The PDK used here is ASAP7 with modified .lib files: the timing, capacitance and power values were changed, while the .lef, .gds and wire RC files are unchanged. All results below are for the modified .lib, and differ from what the original PDK gives.

===== config.mk =====
export PLATFORM = asap7
export DESIGN_NAME = game_ctrl
export DESIGN_NICKNAME = d
export VERILOG_FILES = /design/src/rtl/game_pkg.sv /design/src/rtl/frame_timer.sv /design/src/rtl/game_ctrl.sv
export SDC_FILE = /design/constraint.sdc
export NUM_CORES = 1
export LEC_CHECK = 0
export BC_NLDM_LIB_FILES = /design/modified/asap7sc7p5t_AO_RVT_FF_nldm_211120.lib /design/modified/asap7sc7p5t_INVBUF_RVT_FF_nldm_220122.lib /design/modified/asap7sc7p5t_OA_RVT_FF_nldm_211120.lib /design/modified/asap7sc7p5t_SIMPLE_RVT_FF_nldm_211120.lib /design/modified/asap7sc7p5t_SEQ_RVT_FF_nldm_220123.lib
export BUFFER_PORTS_ARGS = -buffer_cell BUFx4_ASAP7_75t_R
export CAP_MARGIN = 20
export CORE_MARGIN = 1
export CORE_UTILIZATION = 30
export CORNER = BC
export CTS_CLUSTER_DIAMETER = 10
export CTS_CLUSTER_SIZE = 30
export DETAILED_ROUTE_END_ITERATION = 8
export MAX_ROUTING_LAYER = M5
export PLACE_DENSITY_LB_ADDON = 0.15
export SLEW_MARGIN = 10
export SYNTH_ARGS = -nofsm -noshare
export SYNTH_HDL_FRONTEND = slang
export SYNTH_SLANG_ARGS = --single-unit
export TNS_END_PERCENT = 20

===== constraint.sdc =====
# times in ps, capacitances in fF
create_clock -name clk -period 390 [get_ports clk]
set_clock_uncertainty 20 [all_clocks]
set_input_delay 19.5 -clock clk [delete_from_list [all_inputs] [get_ports clk]]
set_output_delay 19.5 -clock clk [all_outputs]
set_load 1 [all_outputs]

===== src/rtl/game_pkg.sv =====
// game_pkg: shared encodings and default timing/bonus constants for game_ctrl
package game_pkg;
  typedef enum logic [2:0] {
    IDLE     = 3'd0,
    READY    = 3'd1,
    PLAY     = 3'd2,
    DEATH    = 3'd3,
    WIN      = 3'd4,
    GAMEOVER = 3'd5
  } game_state_e;
  typedef enum logic [2:0] {
    M_INITIAL  = 3'd0,
    M_STANDING = 3'd1,
    M_WALKING  = 3'd2,
    M_JUMPING  = 3'd3,
    M_FALLING  = 3'd4,
    M_DYING    = 3'd5,
    M_CLAMPING = 3'd6
  } mario_state_e;
  localparam int K_UP    = 0;
  localparam int K_LEFT  = 1;
  localparam int K_RIGHT = 2;
  localparam int K_DOWN  = 3;
  localparam int K_JUMP  = 4;
  localparam int DEF_LIVES_INIT   = 3;
  localparam int DEF_INTRO_FRAMES = 60;
  localparam int DEF_DEATH_FRAMES = 120;
  localparam int DEF_WIN_FRAMES   = 90;
  localparam int DEF_BONUS_INIT   = 5000;
  localparam int DEF_BONUS_DEC    = 100;
  localparam int DEF_BONUS_PERIOD = 120;
  localparam int DEF_WIN_Y        = 50;
  // every frame limit must fit this counter width
  localparam int CNT_W = 8;
endpackage


===== src/rtl/frame_timer.sv =====
// frame_timer: frame counter with synchronous clear and terminal-count detect
module frame_timer #(
  parameter int W = 8
) (
  input  logic         clk,
  input  logic         rst,
  input  logic         clr_i,
  input  logic         tick_i,
  input  logic [W-1:0] limit_i,
  output logic         tc_o
);
  logic [W-1:0] cnt_q, cnt_d;
  assign tc_o = tick_i && (cnt_q == limit_i - 1'b1);
  always_comb cnt_d = (clr_i || tc_o) ? '0 : tick_i ? cnt_q + 1'b1 : cnt_q;
  always_ff @(posedge clk or posedge rst)
    if (rst) cnt_q <= '0;
    else cnt_q <= cnt_d;
endmodule


===== src/rtl/game_ctrl.sv =====
// game_ctrl: game flow FSM with lives, level, score and bonus bookkeeping
module game_ctrl
  import game_pkg::*;
#(
  parameter int LIVES_INIT   = DEF_LIVES_INIT,
  parameter int INTRO_FRAMES = DEF_INTRO_FRAMES,
  parameter int DEATH_FRAMES = DEF_DEATH_FRAMES,
  parameter int WIN_FRAMES   = DEF_WIN_FRAMES,
  parameter int BONUS_INIT   = DEF_BONUS_INIT,
  parameter int BONUS_DEC    = DEF_BONUS_DEC,
  parameter int BONUS_PERIOD = DEF_BONUS_PERIOD,
  parameter int WIN_Y        = DEF_WIN_Y
) (
  input  logic        clk,
  input  logic        rst,
  input  logic        frame_tick,
  input  logic [4:0]  keydown,
  input  logic        hit,
  input  logic [8:0]  mario_y,
  input  logic [2:0]  mario_state,
  output logic        mario_rst,
  output logic        mario_start,
  output logic        mario_over,
  output logic [2:0]  game_state,
  output logic [1:0]  lives,
  output logic [2:0]  level,
  output logic [15:0] score,
  output logic [12:0] bonus
);
  game_state_e state_q, state_d;
  logic jump_q, start, tc, entry, win;
  logic [CNT_W-1:0] limit;
  logic [1:0] lives_q, lives_d;
  logic [2:0] level_q, level_d;
  logic [15:0] score_q, score_d;
  logic [12:0] bonus_q, bonus_d;
  logic [16:0] score_sum;
  logic unused_keys;
  assign unused_keys = ^keydown[3:0];
  assign start = keydown[K_JUMP] && !jump_q;
  assign win = (mario_y <= 9'(WIN_Y)) && (mario_state != M_DYING);
  assign entry = state_d != state_q;
  assign score_sum = {1'b0, score_q} + 17'(bonus_q);
  // the timer also paces bonus decay in PLAY, wrapping every BONUS_PERIOD ticks
  always_comb
    limit = state_q == READY ? CNT_W'(INTRO_FRAMES) :
            state_q == DEATH ? CNT_W'(DEATH_FRAMES) :
            state_q == WIN   ? CNT_W'(WIN_FRAMES)   : CNT_W'(BONUS_PERIOD);
  frame_timer #(.W(CNT_W)) u_timer (
    .clk    (clk),
    .rst    (rst),
    .clr_i  (entry),
    .tick_i (frame_tick),
    .limit_i(limit),
    .tc_o   (tc)
  );
  always_ff @(posedge clk or posedge rst)
    if (rst) state_q <= IDLE;
    else state_q <= state_d;
  always_comb begin
    state_d = state_q;
    case (state_q)
      IDLE:     state_d = start ? READY : IDLE;
      READY:    state_d = tc ? PLAY : READY;
      PLAY:     state_d = (hit || bonus_q == '0) ? DEATH : win ? WIN : PLAY;
      DEATH:    state_d = !tc ? DEATH : (lives_q == 2'd1) ? GAMEOVER : READY;
      WIN:      state_d = tc ? READY : WIN;
      GAMEOVER: state_d = start ? IDLE : GAMEOVER;
      default:  state_d = IDLE;
    endcase
  end
  always_comb begin
    lives_d = lives_q;
    level_d = level_q;
    score_d = score_q;
    bonus_d = bonus_q;
    if (state_q == IDLE && state_d == READY) begin
      lives_d = 2'(LIVES_INIT);
      score_d = '0;
      level_d = 3'd1;
    end
    if (entry && state_d == READY) bonus_d = 13'(BONUS_INIT);
    if (state_q == PLAY && state_d == PLAY && tc)
      bonus_d = (bonus_q > 13'(BONUS_DEC)) ? bonus_q - 13'(BONUS_DEC) : '0;
    if (entry && state_d == WIN) begin
      score_d = score_sum[16] ? 16'hFFFF : score_sum[15:0];
      level_d = (level_q == 3'd7) ? 3'd7 : level_q + 3'd1;
    end
    if (entry && state_q == DEATH) lives_d = lives_q - 2'd1;
  end
  always_ff @(posedge clk or posedge rst)
    if (rst) begin
      jump_q  <= 1'b0;
      lives_q <= '0;
      level_q <= '0;
      score_q <= '0;
      bonus_q <= '0;
    end else begin
      jump_q  <= keydown[K_JUMP];
      lives_q <= lives_d;
      level_q <= level_d;
      score_q <= score_d;
      bonus_q <= bonus_d;
    end
  always_comb begin
    game_state  = state_q;
    mario_rst   = state_q inside {IDLE, READY};
    mario_over  = state_q inside {DEATH, GAMEOVER};
    mario_start = (state_q == READY) && (state_d == PLAY);
  end
  assign lives = lives_q;
  assign level = level_q;
  assign score = score_q;
  assign bonus = bonus_q;
endmodule

===== asap7_excerpts/config.mk =====
# From asap7/config.mk (excerpt)
# A value set with ?= is a default, which the design's own settings replace.
export DONT_USE_CELLS          = *x1p*_ASAP7* *xp*_ASAP7*
export DONT_USE_CELLS          += SDF* ICG*
export PLACE_DENSITY ?= 0.60
export MIN_ROUTING_LAYER       ?= M2
export MIN_CLK_ROUTING_LAYER   ?= M4
export MAX_ROUTING_LAYER       ?= M7

===== asap7_excerpts/tech.lef =====
# From asap7/lef/asap7_tech_1x_201209.lef (excerpt)
LAYER M1
  TYPE ROUTING ;
  DIRECTION VERTICAL ;
  PITCH 0.036 ;
  WIDTH 0.018 ;
END M1
LAYER M2
  TYPE ROUTING ;
  DIRECTION HORIZONTAL ;
  WIDTH 0.018 ;
  PITCH 0.045 0.036 ;
END M2
LAYER M3
  TYPE ROUTING ;
  DIRECTION VERTICAL ;
  PITCH 0.036 ;
  WIDTH 0.018 ;
END M3
LAYER M4
  TYPE ROUTING ;
  DIRECTION HORIZONTAL ;
  PITCH 0.048 ;
  WIDTH 0.024 ;
END M4
LAYER M5
  TYPE ROUTING ;
  DIRECTION VERTICAL ;
  PITCH 0.048 ;
  WIDTH 0.024 ;
END M5
LAYER M6
  TYPE ROUTING ;
  DIRECTION HORIZONTAL ;
  PITCH 0.064 ;
  WIDTH 0.032 ;
END M6
LAYER M7
  TYPE ROUTING ;
  DIRECTION VERTICAL ;
  PITCH 0.064 ;
  WIDTH 0.032 ;
  TYPE ROUTING ;
  DIRECTION VERTICAL ;
END M7
# From asap7/lef/asap7sc7p5t_28_R_1x_220121a.lef (excerpt)
SITE asap7sc7p5t
  CLASS CORE ;
  SIZE 0.054 BY 0.270 ;
END asap7sc7p5t

===== asap7_excerpts/setRC.tcl =====
# From asap7/setRC.tcl (excerpt)
# kohm/um and fF/um, for estimates until the routed wires are extracted.
set_layer_rc -layer M2 -resistance 4.62311E-02 -capacitance 1.84542E-01
set_layer_rc -layer M3 -resistance 3.63251E-02 -capacitance 1.53955E-01
set_layer_rc -layer M4 -resistance 2.03083E-02 -capacitance 1.89434E-01
set_layer_rc -layer M5 -resistance 1.93005E-02 -capacitance 1.71593E-01
set_layer_rc -layer M6 -resistance 1.18619E-02 -capacitance 1.76146E-01
set_layer_rc -layer M7 -resistance 1.25311E-02 -capacitance 1.47030E-01
set_wire_rc -signal -resistance 3.23151E-02 -capacitance 1.73323E-01
set_wire_rc -clock -resistance 5.13971E-02 -capacitance 1.44549E-01

===== asap7_excerpts/modified/cells.lib =====
/* Modified .lib (not the original ASAP7 values) */
/* An excerpt, not the whole library; the values are the modified ones that the flow read. It holds,
   for a selection of cell families, the type with the most total area after synthesis of the first
   run. Some cells of the worst setup path after synthesis of the first run are included. Some of
   that path's arcs have their delay table, with only the index points near the path's slews and
   loads. Of an arc's conditions, only those that set its delay on the path are kept. Further tables
   are examples, with their first few index points only. Units and nominal conditions, the same in
   each file, are given once. Other cells, attributes and tables are omitted. */
/* /design/modified/asap7sc7p5t_AO_RVT_FF_nldm_211120.lib (modified) */
library (asap7sc7p5t_AO_RVT_FF_nldm_211120) {
  delay_model : table_lookup;
  capacitive_load_unit (1,ff);
  leakage_power_unit : "1pW";
  time_unit : "1ps";
  voltage_unit : "1V";
  nom_voltage : 0.77;
  lu_table_template (delay_template_7x7_x1) {
    variable_1 : input_net_transition;
    variable_2 : total_output_net_capacitance;
  }
  power_lut_template (power_template_7x7_x1) {
    variable_1 : input_transition_time;
    variable_2 : total_output_net_capacitance;
  }
  cell (AO21x1_ASAP7_75t_R) {
    area : 0.08748;
    leakage_power () {
      value : 77.0942;
    }
    pin (Y) {
      direction : output;
      function : "(A1 * A2) + (B)";
      internal_power () {
        related_pin : "B";
        when : "(!A1 * !A2)";
        rise_power (power_template_7x7_x1) {
          index_1 ("5, 10, 20");
          index_2 ("0.72, 1.44, 2.88");
          values ( \
            "0.127054, 0.133031, 0.138215", \
            "0.120954, 0.125872, 0.131237", \
            "0.117382, 0.12184, 0.127506" \
          );
        }
      }
    }
    pin (A1) {
      direction : input;
      capacitance : 0.496006;
      rise_capacitance : 0.496006;
      fall_capacitance : 0.489278;
    }
    pin (A2) {
      direction : input;
      capacitance : 0.507338;
      rise_capacitance : 0.507338;
      fall_capacitance : 0.507201;
    }
    pin (B) {
      direction : input;
      capacitance : 0.50757;
      rise_capacitance : 0.501454;
      fall_capacitance : 0.50757;
    }
  }
  cell (AO221x1_ASAP7_75t_R) {
    area : 0.1458;
    pin (Y) {
      direction : output;
      function : "(A1 * A2) + (B1 * B2) + (C)";
      timing () {
        related_pin : "B2";
        timing_sense : positive_unate;
        timing_type : combinational;
        when : "(A1 * !A2 * B1 * !C)";
        cell_rise (delay_template_7x7_x1) {
          index_1 ("20, 40");
          index_2 ("0.72, 1.44, 2.88");
          values ( \
            "24.0734, 27.2769, 32.8488", \
            "27.3329, 30.6441, 36.281" \
          );
        }
      }
    }
    pin (A1) {
      direction : input;
      capacitance : 0.419518;
      rise_capacitance : 0.413504;
      fall_capacitance : 0.419518;
    }
    pin (A2) {
      direction : input;
      capacitance : 0.39217;
      rise_capacitance : 0.389894;
      fall_capacitance : 0.39217;
    }
    pin (B1) {
      direction : input;
      capacitance : 0.456348;
      rise_capacitance : 0.456337;
      fall_capacitance : 0.456348;
    }
    pin (B2) {
      direction : input;
      capacitance : 0.430069;
      rise_capacitance : 0.430069;
      fall_capacitance : 0.426009;
    }
    pin (C) {
      direction : input;
      capacitance : 0.42753;
      rise_capacitance : 0.42135;
      fall_capacitance : 0.42753;
    }
  }
}
/* /design/modified/asap7sc7p5t_INVBUF_RVT_FF_nldm_220122.lib (modified) */
library (asap7sc7p5t_INVBUF_RVT_FF_nldm_211120) {
  lu_table_template (delay_template_7x7_x1) {
    variable_1 : input_net_transition;
    variable_2 : total_output_net_capacitance;
  }
  cell (BUFx2_ASAP7_75t_R) {
    area : 0.0729;
    leakage_power () {
      value : 43.4893;
    }
    pin (Y) {
      direction : output;
      function : "A";
    }
    pin (A) {
      direction : input;
      capacitance : 0.490486;
      rise_capacitance : 0.490486;
      fall_capacitance : 0.4902;
    }
  }
  cell (BUFx3_ASAP7_75t_R) {
    area : 0.08748;
    pin (Y) {
      direction : output;
      function : "A";
      timing () {
        related_pin : "A";
        timing_sense : positive_unate;
        timing_type : combinational;
        cell_fall (delay_template_7x7_x1) {
          index_1 ("10, 20");
          index_2 ("1.44, 2.88, 5.76, 11.52");
          values ( \
            "19.7186, 22.0231, 25.8979, 32.7613", \
            "24.1291, 26.4283, 30.3103, 37.192" \
          );
        }
      }
    }
    pin (A) {
      direction : input;
      capacitance : 0.589486;
      rise_capacitance : 0.589361;
      fall_capacitance : 0.589486;
    }
  }
  cell (INVx1_ASAP7_75t_R) {
    area : 0.04374;
    leakage_power () {
      value : 33.5947;
    }
    pin (Y) {
      direction : output;
      function : "!A";
    }
    pin (A) {
      direction : input;
      capacitance : 0.690553;
      rise_capacitance : 0.690515;
      fall_capacitance : 0.690553;
    }
  }
  cell (INVx8_ASAP7_75t_R) {
    area : 0.1458;
    pin (Y) {
      direction : output;
      function : "!A";
      timing () {
        related_pin : "A";
        timing_sense : negative_unate;
        timing_type : combinational;
        cell_rise (delay_template_7x7_x1) {
          index_1 ("5, 10, 20, 40");
          index_2 ("5.76, 11.52");
          values ( \
            "6.49499, 8.98868", \
            "8.22385, 11.0401", \
            "10.6655, 14.3551", \
            "14.0564, 18.9292" \
          );
        }
      }
    }
    pin (A) {
      direction : input;
      capacitance : 5.1726;
      rise_capacitance : 5.1726;
      fall_capacitance : 5.16919;
    }
  }
}
/* /design/modified/asap7sc7p5t_OA_RVT_FF_nldm_211120.lib (modified) */
library (asap7sc7p5t_OA_RVT_FF_nldm_211120) {
  lu_table_template (delay_template_7x7_x1) {
    variable_1 : input_net_transition;
    variable_2 : total_output_net_capacitance;
  }
  cell (OA211x2_ASAP7_75t_R) {
    area : 0.11664;
    leakage_power () {
      value : 99.9817;
    }
    pin (Y) {
      direction : output;
      function : "(A1 * B * C) + (A2 * B * C)";
      timing () {
        related_pin : "A1";
        timing_sense : positive_unate;
        timing_type : combinational;
        cell_rise (delay_template_7x7_x1) {
          index_1 ("5, 10");
          index_2 ("1.44, 2.88");
          values ( \
            "16.6487, 19.1294", \
            "17.8697, 20.268" \
          );
        }
      }
    }
    pin (A1) {
      direction : input;
      capacitance : 0.584459;
      rise_capacitance : 0.57957;
      fall_capacitance : 0.584459;
    }
    pin (A2) {
      direction : input;
      capacitance : 0.616053;
      rise_capacitance : 0.615672;
      fall_capacitance : 0.616053;
    }
    pin (B) {
      direction : input;
      capacitance : 0.471978;
      rise_capacitance : 0.471978;
      fall_capacitance : 0.464714;
    }
    pin (C) {
      direction : input;
      capacitance : 0.483042;
      rise_capacitance : 0.483042;
      fall_capacitance : 0.474273;
    }
  }
}
/* /design/modified/asap7sc7p5t_SIMPLE_RVT_FF_nldm_211120.lib (modified) */
library (asap7sc7p5t_SIMPLE_RVT_FF_nldm_250407) {
  lu_table_template (delay_template_7x7) {
    variable_1 : input_net_transition;
    variable_2 : total_output_net_capacitance;
  }
  power_lut_template (power_template_7x7) {
    variable_1 : input_transition_time;
    variable_2 : total_output_net_capacitance;
  }
  cell (AND2x2_ASAP7_75t_R) {
    area : 0.08748;
    cell_leakage_power : 68.5421;
    leakage_power () {
      value : 68.5421;
    }
    pin (Y) {
      direction : output;
      function : "(A * B)";
    }
    pin (A) {
      direction : input;
      capacitance : 0.542906;
      rise_capacitance : 0.542906;
      fall_capacitance : 0.532067;
    }
    pin (B) {
      direction : input;
      capacitance : 0.553931;
      rise_capacitance : 0.553093;
      fall_capacitance : 0.553931;
    }
  }
  cell (AND3x2_ASAP7_75t_R) {
    area : 0.10206;
    pin (Y) {
      direction : output;
      function : "(A * B * C)";
      timing () {
        related_pin : "B";
        timing_sense : positive_unate;
        timing_type : combinational;
        cell_rise (delay_template_7x7) {
          index_1 ("5, 10, 20");
          index_2 ("1.44, 2.88, 5.76");
          values ( \
            "27.0476, 30.9141, 37.3287", \
            "28.3287, 32.1956, 38.6056", \
            "30.9701, 34.8363, 41.2323" \
          );
        }
      }
    }
    pin (A) {
      direction : input;
      capacitance : 0.627961;
      rise_capacitance : 0.627134;
      fall_capacitance : 0.627961;
    }
    pin (B) {
      direction : input;
      capacitance : 0.587842;
      rise_capacitance : 0.587842;
      fall_capacitance : 0.577296;
    }
    pin (C) {
      direction : input;
      capacitance : 0.619697;
      rise_capacitance : 0.619697;
      fall_capacitance : 0.608329;
    }
  }
  cell (MAJx2_ASAP7_75t_R) {
    area : 0.13122;
    cell_leakage_power : 107.23;
    leakage_power () {
      value : 107.23;
    }
    pin (Y) {
      direction : output;
      function : "(A * B) + (A * C) + (B * C)";
      timing () {
        related_pin : "A";
        timing_sense : positive_unate;
        timing_type : combinational;
        cell_rise (delay_template_7x7) {
          index_1 ("5, 10");
          index_2 ("1.44, 2.88");
          values ( \
            "19.2577, 22.2371", \
            "20.9314, 23.9062" \
          );
        }
      }
    }
    pin (A) {
      direction : input;
      capacitance : 0.580878;
      rise_capacitance : 0.580878;
      fall_capacitance : 0.580609;
    }
    pin (B) {
      direction : input;
      capacitance : 1.10062;
      rise_capacitance : 1.09089;
      fall_capacitance : 1.10062;
    }
    pin (C) {
      direction : input;
      capacitance : 0.947813;
      rise_capacitance : 0.945569;
      fall_capacitance : 0.947813;
    }
  }
  cell (NAND2x1_ASAP7_75t_R) {
    area : 0.08748;
    cell_leakage_power : 54.7671;
    leakage_power () {
      value : 54.7671;
    }
    pin (Y) {
      direction : output;
      function : "(!A) + (!B)";
      timing () {
        related_pin : "A";
        timing_sense : negative_unate;
        timing_type : combinational;
        cell_rise (delay_template_7x7) {
          index_1 ("5, 10, 20");
          index_2 ("0.72, 1.44");
          values ( \
            "10.3141, 12.9771", \
            "12.494, 15.1729", \
            "16.3514, 19.5389" \
          );
        }
      }
      internal_power () {
        related_pin : "B";
        rise_power (power_template_7x7) {
          index_1 ("5, 10, 20");
          index_2 ("0.72, 1.44, 2.88");
          values ( \
            "0.406617, 0.444564, 0.479285", \
            "0.370859, 0.403782, 0.442076", \
            "0.358217, 0.377913, 0.404336" \
          );
        }
      }
    }
    pin (A) {
      direction : input;
      capacitance : 0.830815;
      rise_capacitance : 0.830815;
      fall_capacitance : 0.804889;
    }
    pin (B) {
      direction : input;
      capacitance : 0.832023;
      rise_capacitance : 0.830784;
      fall_capacitance : 0.832023;
    }
  }
  cell (NOR2x1_ASAP7_75t_R) {
    area : 0.08748;
    cell_leakage_power : 28.8999;
    leakage_power () {
      value : 28.8999;
    }
    pin (Y) {
      direction : output;
      function : "(!A * !B)";
      timing () {
        related_pin : "A";
        timing_sense : negative_unate;
        timing_type : combinational;
        cell_rise (delay_template_7x7) {
          index_1 ("5, 10, 20");
          index_2 ("0.72, 1.44");
          values ( \
            "8.10003, 10.3552", \
            "9.55497, 11.8821", \
            "11.4294, 14.204" \
          );
        }
      }
    }
    pin (A) {
      direction : input;
      capacitance : 0.980496;
      rise_capacitance : 0.947475;
      fall_capacitance : 0.980496;
    }
    pin (B) {
      direction : input;
      capacitance : 0.993771;
      rise_capacitance : 0.993771;
      fall_capacitance : 0.992007;
    }
  }
  cell (OR3x1_ASAP7_75t_R) {
    area : 0.08748;
    cell_leakage_power : 43.684;
    leakage_power () {
      value : 43.684;
    }
    pin (Y) {
      direction : output;
      function : "(A) + (B) + (C)";
      timing () {
        related_pin : "A";
        timing_sense : positive_unate;
        timing_type : combinational;
        cell_fall (delay_template_7x7) {
          index_1 ("5, 10");
          index_2 ("0.72, 1.44");
          values ( \
            "25.3787, 28.9945", \
            "27.1151, 30.7174" \
          );
        }
      }
    }
    pin (A) {
      direction : input;
      capacitance : 0.509882;
      rise_capacitance : 0.509882;
      fall_capacitance : 0.508924;
    }
    pin (B) {
      direction : input;
      capacitance : 0.478286;
      rise_capacitance : 0.469139;
      fall_capacitance : 0.478286;
    }
    pin (C) {
      direction : input;
      capacitance : 0.504089;
      rise_capacitance : 0.493867;
      fall_capacitance : 0.504089;
    }
  }
  cell (TIEHIx1_ASAP7_75t_R) {
    area : 0.04374;
    cell_leakage_power : 0.458368;
    leakage_power () {
      value : 0.458368;
    }
    pin (H) {
      direction : output;
      function : "1";
    }
  }
  cell (XNOR2x2_ASAP7_75t_R) {
    area : 0.16038;
    cell_leakage_power : 103.425;
    leakage_power () {
      value : 103.425;
    }
    pin (Y) {
      direction : output;
      function : "(A * B) + (!A * !B)";
      timing () {
        related_pin : "B";
        timing_sense : negative_unate;
        timing_type : combinational;
        when : "!A";
        cell_fall (delay_template_7x7) {
          index_1 ("20, 40");
          index_2 ("1.44, 2.88");
          values ( \
            "23.2431, 25.4195", \
            "25.4632, 27.6195" \
          );
        }
      }
    }
    pin (A) {
      direction : input;
      capacitance : 1.158;
      rise_capacitance : 1.15114;
      fall_capacitance : 1.158;
    }
    pin (B) {
      direction : input;
      capacitance : 1.08534;
      rise_capacitance : 1.08534;
      fall_capacitance : 0.982492;
    }
  }
}
/* /design/modified/asap7sc7p5t_SEQ_RVT_FF_nldm_220123.lib (modified) */
library (asap7sc7p5t_SEQ_RVT_FF_nldm_220123) {
  lu_table_template (delay_template_7x7) {
    variable_1 : input_net_transition;
    variable_2 : total_output_net_capacitance;
  }
  power_lut_template (passive_power_template_7x1) {
    variable_1 : input_transition_time;
  }
  cell (DFFASRHQNx1_ASAP7_75t_R) {
    area : 0.37908;
    leakage_power () {
      value : 163.977;
    }
    pin (QN) {
      direction : output;
      function : "IQN";
      timing () {
        related_pin : "CLK";
        timing_sense : non_unate;
        timing_type : rising_edge;
        cell_fall (delay_template_7x7) {
          index_1 ("5, 10");
          index_2 ("0.72, 1.44, 2.88");
          values ( \
            "40.5399, 44.8892, 51.8998", \
            "42.2406, 46.5955, 53.6069" \
          );
        }
      }
    }
    pin (CLK) {
      direction : input;
      capacitance : 0.427679;
      rise_capacitance : 0.427679;
      fall_capacitance : 0.427514;
      internal_power () {
        when : "(!D * !RESETN * !SETN * !QN)";
        rise_power (passive_power_template_7x1) {
          index_1 ("5, 10");
          values ( \
            "0.50175, 0.49449" \
          );
        }
      }
    }
    pin (D) {
      direction : input;
      capacitance : 0.529915;
      rise_capacitance : 0.529915;
      fall_capacitance : 0.527434;
    }
    pin (RESETN) {
      direction : input;
      capacitance : 0.682473;
      rise_capacitance : 0.682473;
      fall_capacitance : 0.680258;
    }
    pin (SETN) {
      direction : input;
      capacitance : 0.989791;
      rise_capacitance : 0.987793;
      fall_capacitance : 0.989791;
    }
    ff (IQN,IQNN) {
      clear : "!SETN";
      clocked_on : "CLK";
      next_state : "!D";
      preset : "!RESETN";
    }
  }
}

# results with the modified .lib
Yosys cells after proc, flatten, opt, wreduce, memory -nomap -nowiden
Cells that the tools add are included.

storage, ports and cells
  output and inout bits = 40
  word-level logic and storage cells = 74
  bits in registers = 46

cells by class
  mux-type cells = 25
  $lt $le $gt $ge = 2
  add/subtract/negate cells = 6
  reduce and logical (&&, ||, !) cells = 21
  equality and inequality tests = 13

operators by type and width
  cell                                                                               count
  16-bit 2-to-1 mux                                                                  3
  13-bit 2-to-1 mux                                                                  3
  3-bit 2-to-1 mux                                                                   9
  3-bit one-hot mux with 6 select lines                                              1
  16-bit by 13-bit adder with 17-bit output                                          1
  8-bit 2-to-1 mux                                                                   2
  13-bit by 7-bit greater-than comparator with 1-bit output (second input constant)  1
  13-bit logical NOT                                                                 1
  13-bit by 7-bit subtractor with 13-bit output (second input constant)              1
  3-bit == test (second input constant)                                              4
  6-bit 2-to-1 mux                                                                   2
  2-bit nonzero test                                                                 6
  1-bit logical AND                                                                  10
  3-bit by 2-bit == test with 1-bit output (second input constant)                   3
  9-bit by 6-bit less-or-equal comparator with 1-bit output (second input constant)  1
  8-bit by 1-bit adder with 8-bit output (second input constant)                     1
  8-bit == test                                                                      1
  7-bit by 1-bit subtractor with 8-bit output (second input constant)                1
  7-bit 2-to-1 mux                                                                   1
  3-bit by 1-bit == test with 1-bit output (second input constant)                   2
  2-bit 2-to-1 mux                                                                   3
  3-bit by 1-bit adder with 3-bit output (second input constant)                     1
  3-bit logical NOT                                                                  1
  3-bit inequality test                                                              1
  6 further kinds                                                                    7

Depth between registers and ports, before layout
Gate-level depths: netlist of the first run.

  word-level depth = 13
  gate-level depth with buffers = 11
  mapped depth without buffers = 8

Cells and area by module
Synthesis of the first run repeated with hierarchy kept, for this count alone.

second synthesis, totals
  cells, all modules = 428
  area, all modules = 55.491 µm²

modules (own cells, without submodules)
  module       area each (µm²)  instances  cells each  sequential area each (µm²)
  game_ctrl    43.623           1          341         13.647
  frame_timer  11.868           1          87          3.033

Least setup slack after synthesis of the first run
Ideal clock, no wire load.

  kind = register -> register
  start = register state_q[0] (netlist: game_state[0])
  end = register u_timer.cnt_q[7]
  setup slack = 43.1 ps
  clock period less this slack = 346.9 ps
  setup time = 16.4 ps
  stages on the path, launching flop included = 12
  arrival time = 310.5 ps
  buffers on the path = 3
  cell sequence = DFFASRHQNx1 -> BUFx6f -> INVx8 -> AND3x2 -> XNOR2x2 -> OR3x1 -> BUFx3 -> AOI211x1 -> AO221x1 -> BUFx3 -> AND5x1 -> AO21x2

between the ends
  cells in the longest elaborated chain, start to end = 12
  elaborated cells between the ends (all ways) = 20
  classes of those cells = add/sub: 1; eq/ne: 7; mux: 8; reduce/logical: 4

ends and longest elaborated chain
  what                                                    RTL line                          source
  from (decl)                                             game_ctrl.sv:30                   game_state_e state_q, state_d;
  from (signal assigned)                                  game_ctrl.sv:59                   else state_q <= state_d;
  3-bit == test                                           game_ctrl.sv:48, game_ctrl.sv:62
  6-bit 2-to-1 mux                                        game_ctrl.sv:48                   state_q == WIN ? CNT_W'(WIN_FRAMES) : CNT_W'(BONUS_PERIOD);
  6-bit 2-to-1 mux                                        game_ctrl.sv:47                   state_q == DEATH ? CNT_W'(DEATH_FRAMES) :
  7-bit 2-to-1 mux                                        game_ctrl.sv:46                   limit = state_q == READY ? CNT_W'(INTRO_FRAMES) :
  7-bit by 1-bit subtractor with 8-bit output             frame_timer.sv:13                 assign tc_o = tick_i && (cnt_q == limit_i - 1'b1);
  8-bit == test                                           frame_timer.sv:13
  1-bit logical AND                                       frame_timer.sv:13
  3-bit 2-to-1 mux, or another cell as far along          game_ctrl.sv:67                   WIN: state_d = tc ? READY : WIN;
  3-bit one-hot mux with 6 select lines                   game_ctrl.sv:62                   case (state_q)
  3-bit inequality test                                   game_ctrl.sv:42                   assign entry = state_d != state_q;
  1-bit logical OR (*)                                    frame_timer.sv:14                 always_comb cnt_d = (clr_i || tc_o) ? '0 : tick_i ? cnt_q + 1'b1 : cnt_q;
  8-bit 2-to-1 mux or 2-bit nonzero test (tied branches)  n/a
  to (signal assigned)                                    frame_timer.sv:17                 else cnt_q <= cnt_d;
  to (decl)                                               frame_timer.sv:12                 logic [W-1:0] cnt_q, cnt_d;

Mark *: on every way between the ends. The rest lies on a longest branch, timed or not.
A chain may end at the register's enable or synchronous reset.

Worst setup path in the final report of the first run
  start = register state_q[0] (netlist: game_state[0])
  end = register bonus_q[4] (netlist: bonus[4])

between the ends
  cells in the longest elaborated chain, start to end = 13
  elaborated cells between the ends (all ways) = 24
  classes of those cells = add/sub: 1; eq/ne: 9; mux: 8; reduce/logical: 6

ends and longest elaborated chain
  what                                                     RTL line                          source
  3-bit == test                                            game_ctrl.sv:48, game_ctrl.sv:62
  6-bit 2-to-1 mux                                         game_ctrl.sv:48
  6-bit 2-to-1 mux                                         game_ctrl.sv:47
  7-bit 2-to-1 mux                                         game_ctrl.sv:46
  7-bit by 1-bit subtractor with 8-bit output              frame_timer.sv:13
  8-bit == test                                            frame_timer.sv:13
  1-bit logical AND                                        frame_timer.sv:13
  3-bit 2-to-1 mux, or another cell as far along           game_ctrl.sv:67
  3-bit one-hot mux with 6 select lines (*)                game_ctrl.sv:62
  net state_d[0]                                           game_ctrl.sv:30
  3-bit by 2-bit == test with 1-bit output                 game_ctrl.sv:83                   if (state_q == PLAY && state_d == PLAY && tc)
  1-bit logical AND (2 in a row)                           game_ctrl.sv:83
  13-bit 2-to-1 mux or 2-bit nonzero test (tied branches)  n/a
  to (signal assigned)                                     game_ctrl.sv:103                  bonus_q <= bonus_d;
  to (decl)                                                game_ctrl.sv:36                   logic [12:0] bonus_q, bonus_d;

Mark *: on every way through the listed nets, which the timed path passes. The rest lies on a longest branch.

Cells and area after synthesis of the first run, for the excerpt's cell types
cells by type
  cell type                      count  area of all instances (µm²)
  DFFASRHQNx1                    44     16.680
  AO21x1                         24     2.100
  NAND2x1                        23     2.012
  INVx1                          44     1.925
  XNOR2x2                        11     1.764
  OA211x2                        13     1.516
  NOR2x1                         17     1.487
  AO221x1                        9      1.312
  AND2x2                         14     1.225
  OR3x1                          14     1.225
  MAJx2                          8      1.050
  BUFx2                          14     1.021
  BUFx3                          10     0.875
  AND3x2                         2      0.204
  INVx8                          1      0.146
  TIEHIx1                        1      0.044
  types not in the excerpt (33)  134    17.831
  total                          383    52.415

Worst setup path after synthesis of the first run, arc by arc
Ideal clock, no wire load.

launch
  kind = register -> register
  launch clock arrival = 0.0 ps

arc by arc
  cell type    arc        transitions   input transition (ps)  output load (fF)  arc delay (ps)
  DFFASRHQNx1  CLK to QN  rise to fall  0.0                    1.13              41.3
  BUFx6f       A to Y     fall to fall  18.9                   10.68             28.7
  INVx8        A to Y     fall to rise  18.2                   4.47              9.4
  AND3x2       B to Y     rise to rise  10.8                   3.64              34.1
  XNOR2x2      B to Y     rise to fall  22.4                   1.56              23.7
  OR3x1        A to Y     fall to fall  7.8                    0.59              25.7
  BUFx3        A to Y     fall to fall  11.2                   5.66              26.3
  AOI211x1     A2 to Y    fall to rise  18.1                   1.17              16.6
  AO221x1      B2 to Y    rise to rise  27.2                   0.59              24.7
  BUFx3        A to Y     rise to rise  11.4                   4.36              23.8
  AND5x1       D to Y     rise to rise  17.2                   0.50              39.7
  AO21x2       B to Y     rise to rise  15.1                   0.53              16.5

end of the path
  arrival time = 310.5 ps
  required time = 353.6 ps
  setup slack = 43.1 ps

# results with the modified .lib
==> out/results.ini, run 1 <==
[worst_setup_path]
startpoint_type = register
cp_num_buf_inv = 2
crit_arrival_ps = 400
cp_max_fo = 6
crit_family = simple AND/OR/NAND/NOR gates
critPathKind = reg -> reg
path_cells = INVx8 -> AND3x2 -> XNOR2x2 -> OR3x1 -> BUFx3 -> AO211x2 -> AND3x1 -> AO21x1 -> OAI22x1
cp.required_ps = 417
max_stage_delay_ps = 81
rrSetupSlack_ps = 17
cp-end-kind = register
crit_slowest_cell = DFFASRHQNx1

[worst_hold_path]
worstHoldPathType = in -> async

[timing]
finalCriticalPeriod_ps = 372.6
tightest_slew_ps = 133.3
rsz0062_at_grt = no
maxSlewViolCount = 0
worst_hold_slack_ps = 5.036
period_share_pct = 95.54
hold_viol = 0
fin_tns_setup_ps = 0
fmax_mhz = 2684
slew-limit-headroom_pct = 58.33
finalSetupViolations = 0
fin_ws_ps = 17.40

[placed_design]
numPortBuffers = 54
pre_cts_slack_ps = 17.90
dp_hpwl_um = 862.6
gp_congestion = 0.5794
placedCellCount = 567
dpl-instance-area_um2 = 61.37

[die]
dieArea_um2 = 231.6
io_pins = 61
die_w_um = 15.22
dieHeight_um = 15.22
initial_utilization_pct = 30.69
core_um2 = 170.8
rows = 48

[finish]
drive_gt1_share_pct = 40.66
fin_util_pct = 36.71
nNetsFinal = 507
area.growth.synth_to_final_pct = 19.58
fin_cells = 583
antennaDiodeCount = 0
stdcell_area_um2 = 62.68

[synth]
synth_ff_type = DFFASRHQNx1
yosysTopAreaCell = DFFASRHQNx1
ys_types = 49
synth_warnings = 1
yosys-top-cells-count = DFFASRHQNx1 (44), INVx1 (44), AO21x1 (24), NAND2x1 (23), NOR2x1 (17)
syn_inst = 383
syn_area_um2 = 52.42
synthTopCellsByArea = DFFASRHQNx1 (32%), AO21x1 (4.0%), NAND2x1 (3.8%), INVx1 (3.7%), XNOR2x2 (3.4%)
synth-async-reset-ratio_pct = 100.0
avgSynthCellArea_um2 = 0.1369
ys_seq_area_share_pct = 31.82
synth_top_area_share_pct = 31.82
synth_seq_cells = 44

[route]
drcViolationCount = 0
m2_length_um = 504
wl_m3_um = 534
drt_iter0_markers = 94
num_vias = 3876
ant_nets = 0
wl_m4_um = 64
wire_per_inst_um = 1.940
highest_layer = M5
drt-total-wl_um = 1131
firstDrtPassIters = 3
drt-vias-per-instance = 6.648

[status]
run_status = completed

[clocking]
clk_latency_ps = 63
cts_sinks = 44
htreeDepth = 2
cts_tree = done
cts_made_buffers = 5
cts_buffer_depth = 2
clockRootBuffer = BUFx4
clkSlewWorstSetupHoldPaths_ps = 26

[global_routing]
track_usage_pct = 7.841
grt_pass1_wl_um = 1778
grt_max_degree = 45
overflow = 0
grt_pass1_vias = 3606

[pwr]
ir_worst_vdd_v = 0.002161
p_leak_nw = 27.97
p_per_area_nw_per_um2 = 11960
p_total_mw = 0.7498

[flow_run]
cap_viol_max_count = 0

final cells by class:
type | count | area [um2]
repair buffers | 84 | 8.019
well taps | 96 | 2.799
fillers | 835 | 108.1
inverters | 47 | 2.187
multi-input cells | 258 | 30.27
flip-flops and latches | 44 | 16.68
clock inverters | 2 | 0.1312
clock buffers | 6 | 0.5832
tie cells | 46 | 2.012
routing by layer:
layer  vias to the layer above  track usage [%]
M7                           -                -
M1                        1484                -
M3                         151            11.59
M6                           0                -
M5                           0            1.591
M2                        2214            14.26
M4                          27            1.975
logic make-up (layout without fill, tap and decap cells):
kind of cell	after synthesis	after routing	share of synthesized area, %
compound gates	110	110	27.34
other cells	2	46	0.1669
simple gates	118	118	21.61
flops	44	44	31.82
fa+ha+maj	8	8	2.003
buf+inv	79	139	10.29
xor+xnor	22	22	6.759
power breakdown:
group          internal, mW  leakage (nW)  switching [mW]
clock                0.0466         0.296          0.0533
sequential            0.230          4.06          0.0401
combinational         0.211          23.6           0.169
total                 0.487          28.0           0.263
state kept, by name, indices dropped and copies added (netlist names):
register / flops
score: 16
bonus: 11
u_timer.cnt_q: 8
game_state: 3
level: 3
lives: 2
jump_q: 1
cells in the final DEF (no fill, tap or decap), types with 9 or more instances in the layout:
master / n
AND3x1: 13
OA21x2: 14
OR3x1: 14
XNOR2x2: 11
BUFx3: 22
BUFx2: 9
NAND2x1: 23
OAI21x1: 13
NOR2x1: 17
INVx1: 44
OR2x2: 10
AND2x2: 14
AO221x1: 9
BUFx4: 59
AO21x1: 24
DFFASRHQNx1: 44
XOR2x2: 10
TIEHIx1: 44
OA211x2: 13
worst register-to-register path, stage delays in order, from the launching register on:
cell,delay (ps)
DFFASRHQNx1,81
INVx8,14
AND3x2,37
XNOR2x2,26
OR3x1,40
BUFx3,33
AO211x2,24
AND3x1,21
AO21x1,45
OAI22x1,16
final timing paths:
path                                    startpoint                            to  depth (start not counted)
max                        game_state[0]$_DFF_PP0_          bonus[4]$_DFFE_PP0P_                          9
min                                            rst          score[0]$_DFFE_PP0P_                          4
max reg2reg                game_state[0]$_DFF_PP0_          bonus[4]$_DFFE_PP0P_                          9
min reg2reg                   score[0]$_DFFE_PP0P_          score[0]$_DFFE_PP0P_                          1
max in group asynchronous                      rst  u_timer.cnt_q[4]$_DFFE_PP0P_                          4
min in group clk                        keydown[4]              jump_q$_DFF_PP0_                          5
repair_timing:
item | in CTS | in global routing
setup buffers | 0 | 0
setup endpoints to repair | 0 | 1
endpoints found under the hold margin | 47 | 1
hold buffers | 7 | 1
gates resized for setup | 0 | 1
Power figures use the tool's default switching activity.
==> run 2: changes to the inputs <==
--- a/config.mk
+++ b/config.mk
@@ -14,6 +14,7 @@
 export CTS_CLUSTER_DIAMETER = 10
 export CTS_CLUSTER_SIZE = 30
 export DETAILED_ROUTE_END_ITERATION = 8
+export GPL_TIMING_DRIVEN = 0
 export MAX_ROUTING_LAYER = M5
 export PLACE_DENSITY_LB_ADDON = 0.15
 export SLEW_MARGIN = 10
# results with the modified .lib
==> run 2 against run 1 <==
Against the previous run: combinational power is 10% higher; critical path depth is 2 higher; register-to-register slack lost 2 ps; utilization grew 1.2 points; fmax down 0.59%; setup slack got worse by 2.2 ps; critical endpoint is now bonus[3]$_DFFE_PP0P_; largest power group unchanged.
==> out/results.ini, run 2 (synthesis results as in run 1) <==
[worst_setup_path]
cp.required_ps = 418
cp_max_fo = 10
crit_top_cell = BUFx3
crit_family = simple AND/OR/NAND/NOR gates
critPathKind = reg -> reg
crit_arrival_ps = 402
path_cells = BUFx6f -> INVx8 -> AND3x2 -> XNOR2x2 -> OR3x1 -> BUFx3 -> OR4x1 -> BUFx3 -> OA21x2 -> OA22x2 -> NAND2x1
startpoint_type = register
crit_slowest_cell = DFFASRHQNx1
cp-end-kind = register
cp_num_buf_inv = 4
max_stage_delay_ps = 50

[route]
firstDrtPassIters = 4
ant_nets = 0
wl_m4_um = 75
drt-vias-per-instance = 6.466
m2_length_um = 519
drt_iter0_markers = 129
wire_per_inst_um = 1.950
drcViolationCount = 0
num_vias = 3854
drt-total-wl_um = 1162
wl_m3_um = 539

[timing]
maxSlewViolCount = 0
slew-limit-headroom_pct = 71.12
rsz0062_at_grt = no
period_share_pct = 96.10
fmax_mhz = 2668
worst_hold_slack_ps = 3.157
hold_viol = 0
tightest_slew_ps = 92.42
fin_tns_setup_ps = 0
finalCriticalPeriod_ps = 374.8
finalSetupViolations = 0

[pwr]
p_total_mw = 0.7989
p_leak_nw = 29.14
p_per_area_nw_per_um2 = 12360
ir_worst_vdd_v = 0.002620

[flow_run]
cap_viol_max_count = 0

[die]
rows = 48
initial_utilization_pct = 30.69
die_w_um = 15.22
io_pins = 61
core_um2 = 170.8
dieHeight_um = 15.22
dieArea_um2 = 231.6

[clocking]
htreeDepth = 2
cts_tree = done
clockRootBuffer = BUFx4
cts_buffer_depth = 2
clk_latency_ps = 64
clkSlewWorstSetupHoldPaths_ps = 25
cts_made_buffers = 5
cts_sinks = 44

[placed_design]
dpl-instance-area_um2 = 62.99
gp_congestion = 0.5803
dp_hpwl_um = 890.8
numPortBuffers = 54

[finish]
largest_register_ffs = 16
layout.cells.most_common = BUFx4
seq_area_um2 = 16.68
drive_gt1_share_pct = 42.20
final_cell_mix = BUFx4 (59), DFFASRHQNx1 (44), TIEHIx1 (44), INVx1 (43)
stdcell_area_um2 = 64.65
nNetsFinal = 520
multi_input_area_um2 = 30.25
fillers = 867
antennaDiodeCount = 0
area.growth.synth_to_final_pct = 23.34

[global_routing]
grt_pass1_vias = 3684
overflow = 0
grt_max_degree = 24
track_usage_pct = 8.159
grt_pass1_wl_um = 1856

[status]
run_status = completed

[worst_hold_path]
worstHoldPathType = in -> reg

-- run 2: cell types whose count changed in the layout (fill, tap and decap cells not counted) --
cell     change
BUFx4f       +1
OR4x1        +1
OR4x2        -1
BUFx16f      +2
BUFx2       +15
BUFx3       -12
BUFx8        +2
BUFx6f       +6
INVx1        -1
-- run 2: power breakdown --
part	switching, mW	leakage, nW	internal [mW]
Sequential	0.0265	4.06	0.229
Clock	0.0539	0.393	0.0711
Combinational	0.186	24.7	0.232
-- run 2: repair_timing --
action	in CTS	in global routing
endpoints found under the hold margin	29	0
hold buffers	10	0
setup buffers	0	0
gates resized for setup	0	0
-- run 2: stage by stage --
step / worst slack, ps / util, % / instances
floorplan: 43.10 / - / 427
global placement: 21.89 / 36.69 / 577
detailed placement: 20.32 / 36.89 / 578
CTS: 14.43 / 37.86 / 596
global route: 2.731 / 37.86 / 596
finish: 15.20 / 37.86 / 596
-- run 2: metal layers --
metal | global-route usage, % | up-vias | share of wire, %
M7 | - | - | 0
M6 | - | 0 | 0
M5 | 1.573 | 0 | 2.4
M4 | 1.838 | 24 | 6.5
M3 | 12.13 | 162 | 46
M2 | 15.02 | 2159 | 45
M1 | - | 1509 | -
-- run 2: worst reg2reg max path, stage by stage (launching register included) --
cell and delay (ps):
DFFASRHQNx1 50, BUFx6f 29, INVx8 13, AND3x2 37, XNOR2x2 25, OR3x1 26, BUFx3 27, OR4x1 50
BUFx3 38, OA21x2 20, OA22x2 16, NAND2x1 9
-- run 2: path summary, 6_finish.rpt --
kind | start | end | slack [ps] | cells after the start
min | frame_tick | u_timer.cnt_q[0]$_DFFE_PP0P_ | 3 | 5
min in group asynchronous | rst | jump_q$_DFF_PP0_ | 16 | 5
max in group asynchronous | rst | bonus[3]$_DFFE_PP0P_ | 260 | 6
min reg2reg | score[0]$_DFFE_PP0P_ | score[0]$_DFFE_PP0P_ | 22 | 1
max reg2reg | game_state[0]$_DFF_PP0_ | bonus[3]$_DFFE_PP0P_ | 15 | 11
max | game_state[0]$_DFF_PP0_ | bonus[3]$_DFFE_PP0P_ | 15 | 11
-- run 2: final cells by class --
class	instances	area share, %
tie cells	46	3.112
plain buffers	32	4.962
well taps	96	4.330
clock inverters	1	0.1128
inverters	47	3.406
multi-input cells	258	46.80
clock buffers	7	1.331
flip-flops and latches	44	25.80
repair buffers	65	10.15
